The PDK used here is IHP SG13G2 with a modified .lib file: the timing, capacitance and power values were changed, while the .lef, .gds and wire RC files are unchanged. All results below are for the modified .lib, and differ from what the original PDK gives.

==> config.mk <==
export PLATFORM = ihp-sg13g2
export DESIGN_NAME = xif_mem_bridge
export DESIGN_NICKNAME = d
export VERILOG_FILES = /design/src/rtl/xif_mem_bridge.sv
export SDC_FILE = /design/constraint.sdc
export NUM_CORES = 1
export LEC_CHECK = 0
export BUFFER_PORTS_ARGS = -buffer_cell sg13g2_buf_4
export CAP_MARGIN = 20
export CELL_PAD_IN_SITES_DETAIL_PLACEMENT = 2
export CELL_PAD_IN_SITES_GLOBAL_PLACEMENT = 2
export CORE_AREA = 24 24 232 152
export CTS_BUF_LIST = sg13g2_buf_16
export DETAILED_ROUTE_END_ITERATION = 10
export DIE_AREA = 0 0 256 176
export LIB_FILES = /design/modified/sg13g2_stdcell_typ_1p20V_25C.lib
export MAX_ROUTING_LAYER = Metal4
export PLACE_DENSITY_LB_ADDON = 0.1
export SYNTH_ARGS = -nofsm -noshare
export SYNTH_HDL_FRONTEND = slang
export SYNTH_SLANG_ARGS = --single-unit
==> constraint.sdc <==
create_clock -name ck -period 3.4 [get_ports ck]
set_input_delay 0.17 -clock ck [delete_from_list [all_inputs] [get_ports ck]]
set_output_delay 0.17 -clock ck [all_outputs]
set_load 0.01 [all_outputs]
==> src/rtl/xif_mem_bridge.sv <==
// Bridges single-outstanding coprocessor memory requests onto an OBI-style data bus.
// Defining XIF_MEM_ALIGN_CHECK_EN rejects misaligned/oversized requests locally.
module xif_mem_bridge #(
    parameter int X_ID_WIDTH = 4,
    parameter int XLEN       = 32,
    parameter int TIMEOUT    = 255
) (
    input  logic                  ck,
    input  logic                  rst,
    input  logic                  mem_valid,
    output logic                  mem_ready,
    input  logic [X_ID_WIDTH-1:0] mem_id,
    input  logic [XLEN-1:0]       mem_addr,
    input  logic [XLEN-1:0]       mem_wdata,
    input  logic                  mem_we,
    input  logic [2:0]            mem_size,
    input  logic [XLEN/8-1:0]     mem_be,
    output logic                  mem_resp_exc,
    output logic                  mem_result_valid,
    output logic [X_ID_WIDTH-1:0] mem_result_id,
    output logic [XLEN-1:0]       mem_result_rdata,
    output logic                  mem_result_err,
    output logic                  bus_req,
    input  logic                  bus_gnt,
    output logic [XLEN-1:0]       bus_addr,
    output logic                  bus_we,
    output logic [XLEN/8-1:0]     bus_be,
    output logic [XLEN-1:0]       bus_wdata,
    input  logic                  bus_rvalid,
    input  logic [XLEN-1:0]       bus_rdata,
    input  logic                  bus_err
);

    typedef enum logic [1:0] {IDLE, REQ, WAIT, RESP} state_t;

    localparam logic [7:0] LP_LAST = 8'(TIMEOUT - 1);

    state_t                  r_state;
    state_t                  w_next;
    logic   [7:0]            r_count;
    logic   [X_ID_WIDTH-1:0] r_id;
    logic   [XLEN-1:0]       r_addr;
    logic   [XLEN-1:0]       r_wdata;
    logic                    r_we;
    logic   [XLEN/8-1:0]     r_be;
    logic   [X_ID_WIDTH-1:0] r_res_id;
    logic   [XLEN-1:0]       r_res_rdata;
    logic                    r_res_err;
    logic                    w_idle;
    logic                    w_accept;
    logic                    w_misaligned;
    logic                    w_timeout;

    // Ready is gated by reset so the handshake cannot be seen while reset is held.
    assign w_idle    = (r_state == IDLE) && rst;
    assign w_accept  = mem_valid && w_idle;
    assign w_timeout = (r_state == WAIT) && !bus_rvalid && (r_count == LP_LAST);

`ifdef XIF_MEM_ALIGN_CHECK_EN
    always_comb begin
        w_misaligned = 1'b0;
        case (mem_size)
            3'd0:    w_misaligned = 1'b0;
            3'd1:    w_misaligned = mem_addr[0];
            3'd2:    w_misaligned = |mem_addr[1:0];
            default: w_misaligned = 1'b1;
        endcase
    end
`else
    logic w_unused_size;
    assign w_unused_size = ^mem_size;
    assign w_misaligned  = 1'b0;
`endif

    always_ff @(posedge ck or negedge rst) begin
        if (!rst) r_state <= IDLE;
        else      r_state <= w_next;
    end

    always_comb begin
        w_next = r_state;
        case (r_state)
            IDLE:    if (w_accept) w_next = w_misaligned ? RESP : REQ;
            REQ:     if (bus_gnt) w_next = WAIT;
            WAIT:    if (bus_rvalid || w_timeout) w_next = RESP;
            RESP:    w_next = IDLE;
            default: w_next = IDLE;
        endcase
    end

    always_comb begin
        mem_ready        = w_idle;
        bus_req          = (r_state == REQ);
        mem_result_valid = (r_state == RESP);
        mem_resp_exc     = w_accept && w_misaligned;
    end

    // Counts consecutive WAIT cycles; restarts whenever WAIT is left or not yet entered.
    always_ff @(posedge ck or negedge rst) begin
        if (!rst)                                      r_count <= '0;
        else if ((r_state == WAIT) && (w_next == WAIT)) r_count <= r_count + 8'd1;
        else                                           r_count <= '0;
    end

    always_ff @(posedge ck or negedge rst) begin
        if (!rst) begin
            r_id    <= '0;
            r_addr  <= '0;
            r_wdata <= '0;
            r_we    <= 1'b0;
            r_be    <= '0;
        end else if (w_accept) begin
            r_id    <= mem_id;
            r_addr  <= mem_addr;
            r_wdata <= mem_wdata;
            r_we    <= mem_we;
            r_be    <= mem_be;
        end
    end

    // Result registers only change on entry to RESP, so they hold between strobes.
    always_ff @(posedge ck or negedge rst) begin
        if (!rst) begin
            r_res_id    <= '0;
            r_res_rdata <= '0;
            r_res_err   <= 1'b0;
        end else if (w_accept && w_misaligned) begin
            r_res_id    <= mem_id;
            r_res_rdata <= '0;
            r_res_err   <= 1'b1;
        end else if ((r_state == WAIT) && bus_rvalid) begin
            r_res_id    <= r_id;
            r_res_rdata <= r_we ? '0 : bus_rdata;
            r_res_err   <= bus_err;
        end else if (w_timeout) begin
            r_res_id    <= r_id;
            r_res_rdata <= '0;
            r_res_err   <= 1'b1;
        end
    end

    assign bus_addr         = r_addr;
    assign bus_we           = r_we;
    assign bus_be           = r_be;
    assign bus_wdata        = r_wdata;
    assign mem_result_id    = r_res_id;
    assign mem_result_rdata = r_res_rdata;
    assign mem_result_err   = r_res_err;

endmodule
==> ihp-sg13g2_excerpts/config.mk <==
# From ihp-sg13g2/config.mk (excerpt)
# A value set with ?= is a default, which the design's own settings replace.
export DONT_USE_CELLS += \
sg13g2_lgcp_1 \
sg13g2_sighold \
sg13g2_slgcp_1 \
sg13g2_dfrbp_2
export IO_PLACER_V ?= Metal2
export IO_PLACER_H ?= Metal3
export CORE_MARGIN ?= 17.5
export PLACE_DENSITY ?= 0.65
export MIN_ROUTING_LAYER    ?= Metal2
export MAX_ROUTING_LAYER    ?= Metal5
==> ihp-sg13g2_excerpts/tech.lef <==
# From ihp-sg13g2/lef/sg13g2_tech.lef (excerpt)
LAYER Metal1
  TYPE ROUTING ;
  DIRECTION HORIZONTAL ;
  PITCH 0.42 ;
  WIDTH 0.16 ;
END Metal1
LAYER Metal2
  TYPE ROUTING ;
  DIRECTION VERTICAL ;
  PITCH 0.48 ;
  WIDTH 0.20 ;
END Metal2
LAYER Metal3
  TYPE ROUTING ;
  DIRECTION HORIZONTAL ;
  PITCH 0.42 ;
  WIDTH 0.20 ;
END Metal3
LAYER Metal4
  TYPE ROUTING ;
  DIRECTION VERTICAL ;
  PITCH 0.48 ;
  WIDTH 0.20 ;
END Metal4
LAYER Metal5
  TYPE ROUTING ;
  DIRECTION HORIZONTAL ;
  PITCH 0.42 ;
  WIDTH 0.20 ;
END Metal5
# From ihp-sg13g2/lef/sg13g2_stdcell.lef (excerpt)
SITE CoreSite
  CLASS CORE ;
  SIZE 0.48 BY 3.78 ;
END CoreSite
==> ihp-sg13g2_excerpts/setRC.tcl <==
# From ihp-sg13g2/setRC.tcl (excerpt)
# kohm/um and pF/um, for estimates until the routed wires are extracted.
set_layer_rc -layer Metal2 -resistance 2.53519E-03 -capacitance 1.69121E-04
set_layer_rc -layer Metal3 -resistance 1.54329E-03 -capacitance 1.82832E-04
set_layer_rc -layer Metal4 -resistance 6.31424E-04 -capacitance 1.66454E-04
set_layer_rc -layer Metal5 -resistance 6.84051E-04 -capacitance 8.57431E-05
set_wire_rc -signal -resistance 2.07259E-03 -capacitance 1.73072E-04
set_wire_rc -clock -resistance 2.48603E-03 -capacitance 1.44812E-04
==> ihp-sg13g2_excerpts/modified/cells.lib <==
/* modified .lib (not the original values) */
/* Excerpt of the modified library that the flow read. It holds, for a selection of cell families,
   the type with the most instances after synthesis (run 1). It also covers part of the worst setup
   path after synthesis (run 1). Delay tables are given for some arcs of that path, cut to the rows
   and columns near its slews and loads. Where several tables fit an arc's edges, the slowest sets
   its delay; tables that set no delay on this path are left out. Further tables are examples, with
   their first few index points only. Everything else is left out. */
/* /design/modified/sg13g2_stdcell_typ_1p20V_25C.lib (modified) */
library (sg13g2_stdcell_typ_1p20V_25C) {
  delay_model : table_lookup;
  capacitive_load_unit (1,pf);
  leakage_power_unit : "1pW";
  time_unit : "1ns";
  voltage_unit : "1V";
  nom_voltage : 1.2;
  power_lut_template (POWER_7x7ds1) {
    variable_1 : input_transition_time;
    variable_2 : total_output_net_capacitance;
  }
  lu_table_template (TIMING_DELAY_7x7ds1) {
    variable_1 : input_net_transition;
    variable_2 : total_output_net_capacitance;
  }
  power_lut_template (passive_POWER_7x1ds1) {
    variable_1 : input_transition_time;
  }
  cell (sg13g2_a21oi_1) {
    area : 9.072;
    cell_leakage_power : 84.713;
    pin (Y) {
      direction : "output";
      function : "!((A1*A2)+B1)";
      timing () {
        related_pin : "A1";
        timing_sense : negative_unate;
        timing_type : combinational;
        cell_rise (TIMING_DELAY_7x7ds1) {
          index_1 ("0.0186, 0.0966, 0.174");
          index_2 ("0.001, 0.0234, 0.039");
          values ( \
            "0.0483175, 0.184064, 0.276798", \
            "0.0748272, 0.217497, 0.310668", \
            "0.0893387, 0.245606, 0.339962" \
          );
        }
      }
    }
    pin (A1) {
      direction : "input";
      capacitance : 0.00301392;
    }
    pin (A2) {
      direction : "input";
      capacitance : 0.00304949;
    }
    pin (B1) {
      direction : "input";
      capacitance : 0.00287829;
    }
  }
  cell (sg13g2_and2_1) {
    area : 9.072;
    cell_leakage_power : 119.721;
    pin (X) {
      direction : "output";
      function : "(A*B)";
    }
    pin (A) {
      direction : "input";
      capacitance : 0.00244086;
    }
    pin (B) {
      direction : "input";
      capacitance : 0.00243468;
    }
  }
  cell (sg13g2_and4_1) {
    area : 14.5152;
    pin (X) {
      direction : "output";
      function : "(A*B*C*D)";
      timing () {
        related_pin : "D";
        timing_sense : positive_unate;
        timing_type : combinational;
        cell_rise (TIMING_DELAY_7x7ds1) {
          index_1 ("0.0186, 0.0966, 0.174");
          index_2 ("0.001, 0.0234");
          values ( \
            "0.159223, 0.253667", \
            "0.191086, 0.285967", \
            "0.214488, 0.310561" \
          );
        }
      }
    }
    pin (A) {
      direction : "input";
      capacitance : 0.00227498;
    }
    pin (B) {
      direction : "input";
      capacitance : 0.00239596;
    }
    pin (C) {
      direction : "input";
      capacitance : 0.00239154;
    }
    pin (D) {
      direction : "input";
      capacitance : 0.00239918;
    }
  }
  cell (sg13g2_buf_1) {
    area : 7.2576;
    cell_leakage_power : 105.904;
    pin (X) {
      direction : "output";
      function : "A";
    }
    pin (A) {
      direction : "input";
      capacitance : 0.00210495;
    }
  }
  cell (sg13g2_buf_8) {
    area : 23.5872;
    pin (X) {
      direction : "output";
      function : "A";
      timing () {
        related_pin : "A";
        timing_sense : positive_unate;
        timing_type : combinational;
        cell_rise (TIMING_DELAY_7x7ds1) {
          index_1 ("0.0186, 0.0966, 0.174");
          index_2 ("0.001, 0.1872");
          values ( \
            "0.0715141, 0.16475", \
            "0.119908, 0.21465", \
            "0.151393, 0.248648" \
          );
        }
      }
    }
    pin (A) {
      direction : "input";
      capacitance : 0.00796618;
    }
  }
  cell (sg13g2_dfrbpq_1) {
    area : 48.9888;
    cell_leakage_power : 229.732;
    pin (Q) {
      direction : "output";
      function : "IQ";
      timing () {
        related_pin : "CLK";
        timing_sense : non_unate;
        timing_type : rising_edge;
        cell_rise (TIMING_DELAY_7x7ds1) {
          index_1 ("0.0186, 0.0966, 0.174");
          index_2 ("0.001, 0.0234, 0.039");
          values ( \
            "0.182885, 0.259221, 0.3099", \
            "0.226843, 0.303851, 0.354667", \
            "0.256876, 0.333742, 0.384545" \
          );
        }
      }
    }
    pin (CLK) {
      direction : "input";
      capacitance : 0.00221574;
      internal_power () {
        rise_power (passive_POWER_7x1ds1) {
          index_1 ("0.0186, 0.0966, 0.174");
          values ( \
            "0.00740136, 0.00714254, 0.00716022" \
          );
        }
      }
    }
    pin (D) {
      direction : "input";
      capacitance : 0.0011357;
    }
    pin (RESET_B) {
      direction : "input";
      capacitance : 0.00406933;
    }
    ff (IQ,IQN) {
      clear : "RESET_B'";
      clocked_on : "CLK";
      next_state : "D";
    }
  }
  cell (sg13g2_inv_1) {
    area : 5.4432;
    cell_leakage_power : 37.1719;
    pin (Y) {
      direction : "output";
      function : "!(A)";
      timing () {
        related_pin : "A";
        timing_sense : negative_unate;
        timing_type : combinational;
        cell_rise (TIMING_DELAY_7x7ds1) {
          index_1 ("0.0186, 0.0966");
          index_2 ("0.001, 0.0234");
          values ( \
            "0.0156292, 0.0645216", \
            "0.0302734, 0.096808" \
          );
        }
      }
    }
    pin (A) {
      direction : "input";
      capacitance : 0.00272408;
    }
  }
  cell (sg13g2_mux2_1) {
    area : 18.144;
    cell_leakage_power : 201.998;
    pin (X) {
      direction : "output";
      function : "(!S*A0)+(S*A1)";
      timing () {
        related_pin : "S";
        timing_sense : negative_unate;
        timing_type : combinational;
        when : "(A0 * !A1)";
        cell_fall (TIMING_DELAY_7x7ds1) {
          index_1 ("0.0186, 0.0966");
          index_2 ("0.001, 0.0234, 0.039");
          values ( \
            "0.112272, 0.165794, 0.195057", \
            "0.139314, 0.192778, 0.222139" \
          );
        }
      }
      internal_power () {
        related_pin : "S";
        rise_power (POWER_7x7ds1) {
          index_1 ("0.0186, 0.0966, 0.174");
          index_2 ("0.001, 0.0234");
          values ( \
            "0.00762449, 0.00794419", \
            "0.00754776, 0.00785125", \
            "0.00752155, 0.00776557" \
          );
        }
      }
    }
    pin (A0) {
      direction : "input";
      capacitance : 0.00230786;
    }
    pin (A1) {
      direction : "input";
      capacitance : 0.00239423;
    }
    pin (S) {
      direction : "input";
      capacitance : 0.00419176;
    }
  }
  cell (sg13g2_nand2_1) {
    area : 7.2576;
    cell_leakage_power : 48.7474;
    pin (Y) {
      direction : "output";
      function : "!(A*B)";
      timing () {
        related_pin : "A";
        timing_sense : negative_unate;
        timing_type : combinational;
        cell_rise (TIMING_DELAY_7x7ds1) {
          index_1 ("0.0186, 0.0966, 0.174");
          index_2 ("0.001, 0.0234, 0.039");
          values ( \
            "0.0168113, 0.0642766, 0.096271", \
            "0.0323421, 0.0958396, 0.128975", \
            "0.0400927, 0.120848, 0.157941" \
          );
        }
      }
    }
    pin (A) {
      direction : "input";
      capacitance : 0.00265506;
    }
    pin (B) {
      direction : "input";
      capacitance : 0.00273987;
    }
  }
  cell (sg13g2_nor2_1) {
    area : 7.2576;
    cell_leakage_power : 72.9727;
    pin (Y) {
      direction : "output";
      function : "!(A+B)";
      timing () {
        related_pin : "A";
        timing_sense : negative_unate;
        timing_type : combinational;
        cell_rise (TIMING_DELAY_7x7ds1) {
          index_1 ("0.0186, 0.0966");
          index_2 ("0.001, 0.0234, 0.039");
          values ( \
            "0.0356557, 0.146979, 0.223292", \
            "0.055769, 0.173434, 0.250003" \
          );
        }
      }
    }
    pin (A) {
      direction : "input";
      capacitance : 0.00255417;
    }
    pin (B) {
      direction : "input";
      capacitance : 0.00245201;
    }
  }
  cell (sg13g2_o21ai_1) {
    area : 9.072;
    cell_leakage_power : 60.7872;
    pin (Y) {
      direction : "output";
      function : "!((A1+A2)*B1)";
      timing () {
        related_pin : "A1";
        timing_sense : negative_unate;
        timing_type : combinational;
        cell_rise (TIMING_DELAY_7x7ds1) {
          index_1 ("0.0186, 0.0966, 0.174");
          index_2 ("0.001, 0.0234, 0.039");
          values ( \
            "0.0828835, 0.277297, 0.41042", \
            "0.118232, 0.31748, 0.450953", \
            "0.141216, 0.351869, 0.485831" \
          );
        }
      }
      internal_power () {
        related_pin : "B1";
        rise_power (POWER_7x7ds1) {
          index_1 ("0.0186, 0.0966, 0.174");
          index_2 ("0.001, 0.0234, 0.039");
          values ( \
            "0.00150174, 0.00195714, 0.00195038", \
            "0.00136574, 0.00174785, 0.0017824", \
            "0.00149723, 0.00161957, 0.00174049" \
          );
        }
      }
    }
    pin (A1) {
      direction : "input";
      capacitance : 0.00249495;
    }
    pin (A2) {
      direction : "input";
      capacitance : 0.00247204;
    }
    pin (B1) {
      direction : "input";
      capacitance : 0.00237513;
    }
  }
  cell (sg13g2_or2_1) {
    area : 9.072;
    cell_leakage_power : 50.5538;
    pin (X) {
      direction : "output";
      function : "(A+B)";
      timing () {
        related_pin : "B";
        timing_sense : positive_unate;
        timing_type : combinational;
        cell_rise (TIMING_DELAY_7x7ds1) {
          index_1 ("0.0186, 0.0966");
          index_2 ("0.001, 0.0234");
          values ( \
            "0.0521907, 0.117816", \
            "0.0863646, 0.152687" \
          );
        }
      }
    }
    pin (A) {
      direction : "input";
      capacitance : 0.00261688;
    }
    pin (B) {
      direction : "input";
      capacitance : 0.00243495;
    }
  }
  cell (sg13g2_tielo) {
    area : 7.2576;
    cell_leakage_power : 38.1797;
    pin (L_LO) {
      direction : "output";
      function : "0";
    }
  }
  cell (sg13g2_xnor2_1) {
    area : 14.5152;
    cell_leakage_power : 161.657;
    pin (Y) {
      direction : "output";
      function : "!(A^B)";
      timing () {
        related_pin : "A";
        timing_sense : non_unate;
        timing_type : combinational;
        cell_rise (TIMING_DELAY_7x7ds1) {
          index_1 ("0.0186, 0.0966, 0.174");
          index_2 ("0.001, 0.0234, 0.039");
          values ( \
            "0.0391652, 0.134219, 0.19897", \
            "0.0589952, 0.15738, 0.222393", \
            "0.071314, 0.177384, 0.242959" \
          );
        }
      }
    }
    pin (A) {
      direction : "input";
      capacitance : 0.00562179;
    }
    pin (B) {
      direction : "input";
      capacitance : 0.00508831;
    }
  }
}
The following results are with the modified .lib, not the original.
# The excerpt's cells in the synthesized netlist (run 1)
synth_cell_usage:
  columns: ["cell", "n", "total_area_um2"]
  rows:
  - ["dfrbpq_1", 120, 5878.7]
  - ["mux2_1", 78, 1415.2]
  - ["nand2_1", 36, 261.3]
  - ["o21ai_1", 35, 317.5]
  - ["buf_1", 16, 116.1]
  - ["nor2_1", 8, 58.1]
  - ["a21oi_1", 7, 63.5]
  - ["and2_1", 6, 54.4]
  - ["or2_1", 3, 27.2]
  - ["inv_1", 3, 16.3]
  - ["buf_8", 2, 47.2]
  - ["and4_1", 2, 29.0]
  - ["xnor2_1", 1, 14.5]
  - ["tielo", 1, 7.3]
  - ["other types (12)", 57, 658.6]
  - ["all cells", 375, 8965.0]

# Cell delays on the worst setup path before layout (run 1)
# Ideal clock, no wire load.
synth_path_start:
  kind: "reg2reg"
  launch_clk_at_ns: 0.0000
synth_path_arcs:
  columns: ["cell", "pins", "edges", "in_slew_ns", "fanout", "load_pF", "cell_delay_ns"]
  rows:
  - ["dfrbpq_1", "CLK -> Q", "rise -> rise", 0.0000, 4, 0.0136, 0.2153]
  - ["and4_1", "D -> X", "rise -> rise", 0.0768, 2, 0.0055, 0.2021]
  - ["and4_1", "B -> X", "rise -> rise", 0.0558, 1, 0.0081, 0.1916]
  - ["buf_8", "A -> X", "rise -> rise", 0.0669, 8, 0.0203, 0.1112]
  - ["or2_1", "B -> X", "rise -> rise", 0.0331, 1, 0.0081, 0.0794]
  - ["buf_8", "A -> X", "rise -> rise", 0.0452, 5, 0.0195, 0.0974]
  - ["mux2_1", "S -> X", "rise -> fall", 0.0314, 1, 0.0011, 0.1170]
synth_capture:
  arrival_ns: 1.0141
  required_ns: 3.2602
  slack_ns: 2.2461

The following results are with the modified .lib, not the original.
==> results of run 1 <==
routing by layer:
layer   global-route usage  share of wire  up-vias
Metal3               0.113           0.33       44
Metal1                   -              -     2209
Metal5                   -              0        -
Metal4             0.00233          0.017        0
Metal2               0.290           0.65     2278
repair_timing:
action	CTS	global route
hold endpoints to repair	104	0
setup buffers	0	0
hold buffers	104	0
gates resized for setup	0	0
setup endpoints to repair	0	0
worst max-delay path, stage by stage, from the launching register on:
cell and delay, ns:
dfrbpq_1 0.27, and4_1 0.28, and4_1 0.32, buf_1 0.28
buf_1 0.30, buf_1 0.32, o21ai_1 0.20
metrics by stage:
step | hold WS (ns) | total power (uW) | area, um^2 | worst slack [ns]
2_1_floorplan | 0.275 | 2640 | 8960 | 2.25
3_3_place_gp | 0.314 | 3620 | 12300 | 1.45
3_5_place_dp | 0.319 | 3660 | 12300 | 1.41
4_1_cts | 0.000618 | 6320 | 16200 | 1.43
5_1_grt | 0.000577 | 6680 | 16200 | 1.12
6_report | 0.0220 | 6400 | 16200 | 1.25
worst max path at each step:
| stage | slack [ns] | to | from |
|---|---|---|---|
| after floorplan | 2.25 | mem_result_id[0] | r_count[2] |
| after global placement | 1.45 | mem_result_rdata[28] | rst |
| after detailed placement | 1.41 | mem_result_rdata[3] | rst |
| after CTS | 1.43 | mem_result_rdata[11] | r_count[3] |
| after global routing | 1.12 | mem_result_rdata[11] | r_count[3] |
| final | 1.25 | mem_result_rdata[11] | r_count[3] |
kinds of logic (layout without fill, tap and decap cells):
group,count (synthesis),in the layout,share of synthesized area
flip-flops,120,120,0.656
AND/OR/NAND/NOR,102,102,0.110
multiplexers,78,78,0.158
AO/OA/AOI/OAI,44,44,0.0455
buffers and inverters,28,431,0.0271
XOR/XNOR,2,2,0.00324
other,1,1,0.000810
cell usage in the layout (no fill, tap or decap), types with 6 or more instances in the layout:
master         synthesis  final
mux2_1                78     78
buf_1                 16     48
dfrbpq_1             120    120
nand2_1               36     36
a21oi_1                7      7
dlygate4sd3_1          0    104
nor2_1                 8      8
o21ai_1               35     35
and2_1                 6      6
buf_16                 0     49
inv_1                  3     11
buf_4                  0    219
nand3b_1              33     33
flip-flops by register name (all words and copies together), names as in the netlist:
| name | count |
|---|---|
| bus_we | 1 |
| mem_result_err | 1 |
| mem_result_rdata | 32 |
| r_count | 8 |
| bus_addr | 32 |
| bus_wdata | 32 |
| r_id | 4 |
| r_state | 2 |
| mem_result_id | 4 |
| bus_be | 4 |
final cells by class:
class / count / area (um^2) / area share
sequential: 120 / 5880 / 0.362
timing repair buffer: 371 / 5230 / 0.322
clock buffer: 49 / 2220 / 0.137
multi-input combinational: 226 / 2840 / 0.175
tie: 1 / 7.26 / 0.000447
inverter: 3 / 16.3 / 0.00101
clock inverter: 8 / 43.5 / 0.00268
power breakdown:
| part | internal [uW] | switching [uW] |
|---|---|---|
| Sequential | 1860 | 267 |
| Clock | 1920 | 660 |
| Combinational | 980 | 709 |
==> run metrics, run 1 <==
status=finished with violations; failing checks=max-fanout violations; gpl congestion=just over 0.7; Initial Utilization=0.346; Die ar.=45100 um^2; worst clock skew=between 0.004 and 0.005 ns; via count=4531; TritonCTS clock tree=done; hpwl dp=~20000 um; crit path launch type=flop; Seq/Total Area, Yosys=0.656; Max Freq=approximately 460 MHz; chip width=between 200 and 300 um; worst endpoint data arrival time=2.34 ns; Metal3 wire len=approximately 11000 um; RR Startpoint=r_count[3]; Hold Fails Final Rpt=0; #FFs+latches synth=120; Yosys cell types=26; Final Max Slew Viols=0; leading post-synthesis cells by cell area=dfrbpq_1 66%, mux2_1 16%, nand3b_1 4.7%; TritonRoute pass-1 iters=4; largest net degree at the start of global routing=17; via density per instance=just under 6; Syn Nets=489; ys flop type=dfrbpq_1; endpoints failing setup=0; Max FO, Critical Path=8; worst ir drop on vdd=roughly 5.5 mV; RSZ-0062 raised after global routing=no; Worst Tran Pin Value=0.293 ns; YS warnings=1; worst hold stages=3; hold path start=bus_rdata[2]; vias in the first global route=about 5100; crit end category=flop; Mapped Cells=about 380; share of layout cells above drive strength 1=0.346; # rows=33; tap cells=0; Overall Global Routing Usage=0.133; leakage=about 0.57 uW; initial drt markers=between 200 and 300; critical path class=reg -> reg; WHS Endpoint=mem_result_rdata[2]; initial antenna violation count=0; Root Driver=buf_16; H-tree levels=5; top-count cell post-synth=dfrbpq_1; Rel. slew slack=0.883; maxcap violations=0; Antenna Cells=0; Fin Setup TNS=0 ns; GR Overflow Total=0; fin crit share=0.633; Worst R2R Path Depth=6; flop2flop setup slack=between 1 and 1.5 ns; area leader, netlist=dfrbpq_1; Clock transition at path regs=roughly 0.020 ns; CTS Buffer Depth=3; WL per Instance=about 42 um; nets=roughly 890; wire length on Metal4=roughly 560 um; Die Ht=roughly 180 um; first-pass GRT wire length=47400 um; core area=~26000 um^2; max-fanout violation count=1; Post-DRT Antenna Nets=0; Hold Path Class=in -> reg; Area Growth Syn to Fin=81.0%; FILL cells=around 1300; Post-Route WL=approximately 33000 um; post-synthesis area per instance=between 20 and 25 um^2; IO Port Bufs=~220; post-route insts no fill=between 700 and 800; Ports=between 200 and 250; Synth top area share=0.656; r2r endpoint=mem_result_rdata[11]; Post-Syn Area=~9000 um^2; Post-synth top cells=120 x dfrbpq_1, 78 x mux2_1, 36 x nand2_1; clk sink count=between 100 and 150; PD cells=roughly 390 nW/um^2; Final Core Density=0.626; WL Metal2=~21000 um; CTS buffer count=a little under 50; Placed Cells=between 600 and 700; later-pin clock latency in the skew report=around 0.37 ns; DRC Markers=0; WP data required=about 3.6 ns; fin crit period=between 2 and 2.5 ns
Note: power is estimated with default switching activity, not from simulation.
==> run 2: changes to the inputs <==
CORE_AREA = 24 24 238 156   (was 24 24 232 152)
DIE_AREA = 0 0 262 180   (was 0 0 256 176)
clock period = 2.2 ns   (was 3.4 ns; I/O delays follow)
The following results are with the modified .lib, not the original.
==> run 2 against run 1 <==
The flow still finishes with violations (max-fanout violations). Clock skew up 0.0058 ns. Flip-flop and latch count unchanged. Clock power grew 54%. Combinational power up 51%. Non-clock buffer count is 10 higher. Die area increased by 4.7%. Critical path depth fell by 1. Fmax increased by 31%. Utilization decreased by 3.1 points. Critical path type unchanged. Critical endpoint is now mem_result_rdata[2]. Highest routed layer unchanged.
==> run metrics, run 2 (synthesis gave the netlist of run 1 again) <==
Die Ht=180 um (+2.3%); P_int=7360 uW (+55%); sequential share of power=0.335 (+0.002); Hold Path Class=in -> reg; worst ir drop on vdd=7.04 mV (+29%); dpl ws=0.628 ns (-0.777 ns); hpwl dp=20800 um (+2.3%); overall power=9790 uW (+53%); Hold Fails Final Rpt=0 (unchanged); H-tree levels=5 (unchanged); leakage=0.636 uW (+11%); combinational share of power=0.260 (-0.004); net switching power=2430 uW (+48%); Fin Setup TNS=0 ns (unchanged); fin crit share=0.747 (+0.115); Post-Route WL=30600 um (-6.0%); fin crit period=1.64 ns (-0.507 ns); Final WS setup=0.556 ns (-0.693 ns); post-CTS sizing=0 (unchanged); Area Growth Syn to Fin=82.1%; CTS buffer count=49 (unchanged); WL per Instance=38.9 um (-7.2%); Sw Share=0.248 (-0.00769); crit end category=flop; Max FO, Critical Path=8 (unchanged); worst clock skew=0.0103 ns (+0.00582 ns); TritonCTS clock tree=done; Ports=224 (unchanged); max-fanout violation count=1 (unchanged); core area=27500 um^2 (+5.9%); share of layout cells above drive strength 1=0.341 (-0.00439); first-pass GRT wire length=45600 um (-3.8%); Initial Utilization=0.327 (-0.0192); failing checks=max-fanout violations; Antenna Cells=0 (unchanged); endpoints failing setup=0 (unchanged); commonest non-fill, non-tap cell in the layout=buf_4; IO Port Bufs=219 (unchanged); via count=4414 (-2.6%); Clock transition at path regs=0.03 ns (about the same); Post-DRT Antenna Nets=0 (unchanged); largest net degree at the start of global routing=17 (unchanged); chip width=262 um (+2.3%); CTS Buffer Depth=3 (unchanged); RSZ-0062 raised after global routing=no; nets=896 (+1.1%); Clk network pwr share=0.405 (+0.002); GR Overflow Total=0 (unchanged); Rel. slew slack=0.888 (+0.00440); commonest cells after routing, fill and taps aside=219 x buf_4, 120 x dfrbpq_1, 107 x dlygate4sd3_1; tap cells=0 (unchanged); Overall Global Routing Usage=0.119 (-0.0137); crit path launch type=flop; vias in the first global route=5166 (+0.49%); status=finished with violations; maxcap violations=0 (unchanged); worst endpoint data arrival time=1.84 ns (-0.50 ns); Final Max Slew Viols=0 (unchanged); Worst Tran Pin Value=0.282 ns (-0.0110 ns); later-pin clock latency in the skew report=0.37 ns (about the same); initial drt markers=143 (-43%); Max Freq=608 MHz (+31%); gpl congestion=0.708 (+0.50%); WP data required=2.40 ns (-1.19 ns); TritonRoute pass-1 iters=4 (unchanged); via density per instance=5.60 (-3.8%); Die ar.=47200 um^2 (+4.7%); Root Driver=buf_16; clk sink count=120 (unchanged); critical path class=reg -> reg; PD cells=600 nW/um^2 (+52%); # rows=34 (+3.0%); initial antenna violation count=0 (unchanged); DRC Markers=0 (unchanged)
[run 2: changes by cell type in the layout (fill, tap and decap cells not counted)]
cell,delta
buf_1,+7
dlygate4sd3_1,+3
[run 2: per-stage QoR]
step | cell area, um^2 | util | hold WS (ns) | std cells
floorplan | 8960 | - | 0.215 | 375
CTS | 16300 | 0.595 | 0.0136 | 788
global placement | 12300 | 0.449 | 0.298 | 624
detailed placement | 12300 | 0.449 | 0.304 | 624
finish | 16300 | 0.595 | 0.0243 | 788
global route | 16300 | 0.595 | 0.0226 | 788
[run 2: final cells by class]
class / count / area [um^2]
clock buffers: 49 / 2220
clock inverters: 8 / 43.5
fillers: 1404 / 11100
inverters: 3 / 16.3
multi-input cells: 226 / 2840
flip-flops and latches: 120 / 5880
tie cells: 1 / 7.26
repair buffers: 381 / 5330
[run 2: repair_timing]
action,CTS,global route
hold buffers,107,0
hold endpoints to repair,107,0
setup buffers,0,0
[run 2: per-layer routing]
metal   GRT usage  up-vias  wire length, um
Metal5          -        -                0
Metal4          0        0              223
Metal3      0.116       28            11500
Metal2      0.243     2164            18900
Metal1          -     2222                -
[run 2: worst paths after layout]
check	slack [ns]	endpoint	cells after the start	start
setup / recovery	0.56	mem_result_rdata[2]	5	r_count[3]
setup reg to reg	0.56	mem_result_rdata[2]	5	r_count[3]
max in group asynchronous	1.22	bus_addr[22]	4	rst
hold / removal	0.02	r_count[7]	3	bus_rvalid
hold reg to reg	0.33	mem_result_rdata[14]	2	mem_result_rdata[14]
min in group asynchronous	0.24	r_id[1]	2	rst
[run 2: worst max-delay path, cell delays in order, from the launching register on]
cell and delay, ns:
dfrbpq_1 0.27, and4_1 0.24, and4_1 0.26, buf_1 0.23, buf_1 0.28, o21ai_1 0.19
[run 2: power groups by stage]
stage          registers, uW  clock network, uW  logic [uW]
2_1_floorplan           3330                  0         753
3_3_place_gp            3230                  0        2370
3_5_place_dp            3260                  0        2410
4_1_cts                 3270               3960        2550
5_1_grt                 3370               4130        2760
6_report                3280               3970        2550
==> run 3: changes to the inputs <==
CORE_AREA = 24 24 249 162   (was 24 24 238 156)
DIE_AREA = 0 0 273 186   (was 0 0 262 180)
clock period = 1.5 ns   (was 2.2 ns; I/O delays follow)
The following results are with the modified .lib, not the original.
==> run 3 against run 2 <==
Critical path depth is the same. The flow still finishes with violations (max-fanout violations). Largest cell class unchanged. Global-route usage fell by 1.2 points. Die area increased by 7.7%. Flip-flop and latch count unchanged. Sequential share of layout area decreased by 0.26 points. Cell count grew 0.63%. Highest routed layer unchanged. Clock power grew 45%. Largest power group unchanged. Critical path type unchanged.
==> run metrics, run 3 (synthesis gave the netlist of run 1 again) <==
status=finished with violations; failing checks=max-fanout violations; maxcap violations=0 (unchanged); Max FO, Critical Path=8 (unchanged); crit end category=flop; worst clock skew=0.00611 ns (-0.00415 ns); crit path launch type=flop; chip width=273 um (+4.2%); clk sink count=120 (unchanged); leakage=0.719 uW (+13%); fin crit period=1.34 ns (-0.302 ns); RSZ-0062 raised after global routing=no; core area=29700 um^2 (+8.3%); via density per instance=5.52 (-1.4%); worst endpoint data arrival time=1.55 ns (-0.29 ns); CTS buffer count=49 (unchanged); largest net degree at the start of global routing=17 (unchanged); critical path class=reg -> reg; Placed Cells=627 (+0.48%); hold path start=mem_valid; via count=4380 (-0.77%); WL Metal2=18100 um (-4.6%); Ports=224 (unchanged); hpwl dp=21200 um (+1.8%); Initial Utilization=0.302 (-0.0249); PD cells=868 nW/um^2 (+45%); Final Max Slew Viols=0 (unchanged); Root Driver=buf_16; # rows=35 (+2.9%); critical path depth=5 (unchanged); CTS Buffer Depth=3 (unchanged); Clock transition at path regs=0.02 ns (about the same); first-pass GRT wire length=43900 um (-3.8%); gpl congestion=0.685 (-3.3%); Die ar.=50800 um^2 (+7.7%); worst ir drop on vdd=7.45 mV (+5.8%); WP data required=1.71 ns (-0.69 ns); commonest non-fill, non-tap cell in the layout=buf_4; Post-DRT Antenna Nets=0 (unchanged); initial antenna violation count=0 (unchanged); tap cells=0 (unchanged); worst hold stages=4 (+1); later-pin clock latency in the skew report=0.36 ns (about the same); max-fanout violation count=1 (unchanged); nets=901 (+0.56%); TritonRoute pass-1 iters=4 (unchanged); RR Startpoint=r_count[1]; Rel. slew slack=0.889 (about the same); DRC Markers=0 (unchanged); commonest cells after routing, fill and taps aside=220 x buf_4, 120 x dfrbpq_1, 109 x dlygate4sd3_1; GR Overflow Total=0 (unchanged); WL per Instance=37.1 um (-4.7%); initial drt markers=145 (+1.4%); Overall Global Routing Usage=0.107 (-0.0122); CP Cell Sequence=and4_1, and4_2, buf_8, buf_4, o21ai_1; Fin Setup TNS=0 ns (unchanged); Metal3 wire len=11200 um (-2.1%); fin crit share=0.895 (+0.148); Worst R2R Path Depth=5 (unchanged); Worst Path Buf+Inv=2 (unchanged); Antenna Cells=0 (unchanged); Worst Tran Pin Value=0.279 ns (-0.00221 ns); Hold Fails Final Rpt=0 (unchanged); flop2flop setup slack=0.16 ns (-0.40 ns); Hold Path Class=in -> reg; design area=16400 um^2 (+0.72%); Critical Path Max Stage Delay=0.28 ns (about the same); CP delay by family, top=simple AND/OR/NAND/NOR gates; H-tree levels=5 (unchanged); Area Growth Syn to Fin=83.5%; post-route insts no fill=793 (+0.63%); IO Port Bufs=219 (unchanged); Placed Area=12400 um^2 (+0.66%); Max Freq=745 MHz (+22%); FILL cells=1617 (+15%); WHS Endpoint=r_state[0]; vias in the first global route=5263 (+1.9%); share of layout cells above drive strength 1=0.349 (+0.00794); TritonCTS clock tree=done; endpoints failing setup=0 (unchanged); Post-Route WL=29400 um (-4.1%); wire length on Metal4=86 um (-61%); Worst path slowest cell=dfrbpq_1; Die Ht=186 um (+3.3%); r2r endpoint=mem_result_rdata[27]
-- run 3: cell types whose count changed in the layout (fill, tap and decap cells not counted), sizes merged --
cell         delta
buf             +3
dlygate4sd3     +2
-- run 3: cell type report --
class / count / area [um^2] / area share
sequential: 120 / 5880 / 0.357
clock inverter: 8 / 43.5 / 0.00265
multi-input combinational: 226 / 2840 / 0.173
clock buffer: 49 / 2220 / 0.135
timing repair buffer: 386 / 5440 / 0.331
tie: 1 / 7.26 / 0.000441
inverter: 3 / 16.3 / 0.000993
-- run 3: layer usage --
layer | GRT usage | part of all wire | vias to the layer above
Metal1 | - | - | 2245
Metal2 | 0.213 | 0.61 | 2125
Metal3 | 0.108 | 0.38 | 10
Metal4 | 0 | 0.0029 | 0
Metal5 | - | 0 | -
-- run 3: timing repair --
item / 4_1_cts / 5_1_grt
endpoints found under the setup margin: 0 / 6
endpoints found under the hold margin: 111 / 0
setup buffers: 0 / 0
gates resized for setup: 0 / 2
hold buffers: 109 / 0
-- run 3: worst min-delay path, delay by kind of cell --
kind / cells / cell delay [ns]
compound gates: 1 / 0.06
buf+inv: 1 / 0.07
simple gates: 2 / 0.13
-- run 3: worst max-delay path by stage --
stage / startpoint / to / slack, ns
3_3_place_gp: r_count[1] / mem_result_rdata[6] / 0.17
2_1_floorplan: r_count[2] / mem_result_id[0] / 0.35
4_1_cts: r_count[1] / mem_result_rdata[10] / 0.08
5_1_grt: r_count[1] / mem_result_rdata[28] / 0.05
3_5_place_dp: r_count[1] / mem_result_rdata[10] / 0.10
6_report: r_count[1] / mem_result_rdata[27] / 0.16
-- run 3: stage by stage --
| stage | hold slack [ns] | setup WS, ns | util | power [uW] |
|---|---|---|---|---|
| floorplan | 0.180 | 0.346 | - | 5980 |
| global placement | 0.264 | 0.169 | 0.417 | 8260 |
| detailed placement | 0.267 | 0.103 | 0.417 | 8350 |
| CTS | 0.00324 | 0.0761 | 0.553 | 14300 |
| global route | 0.0212 | 0.0510 | 0.553 | 15000 |
| finish | 0.0234 | 0.158 | 0.553 | 14300 |
-- run 3: report_power, final --
part           total [uW]  switching (uW)  internal [uW]
Combinational        3740            1480           2260
Sequential           4770             551           4220
Clock                5760            1410           4350
Total               14300            3440          10800
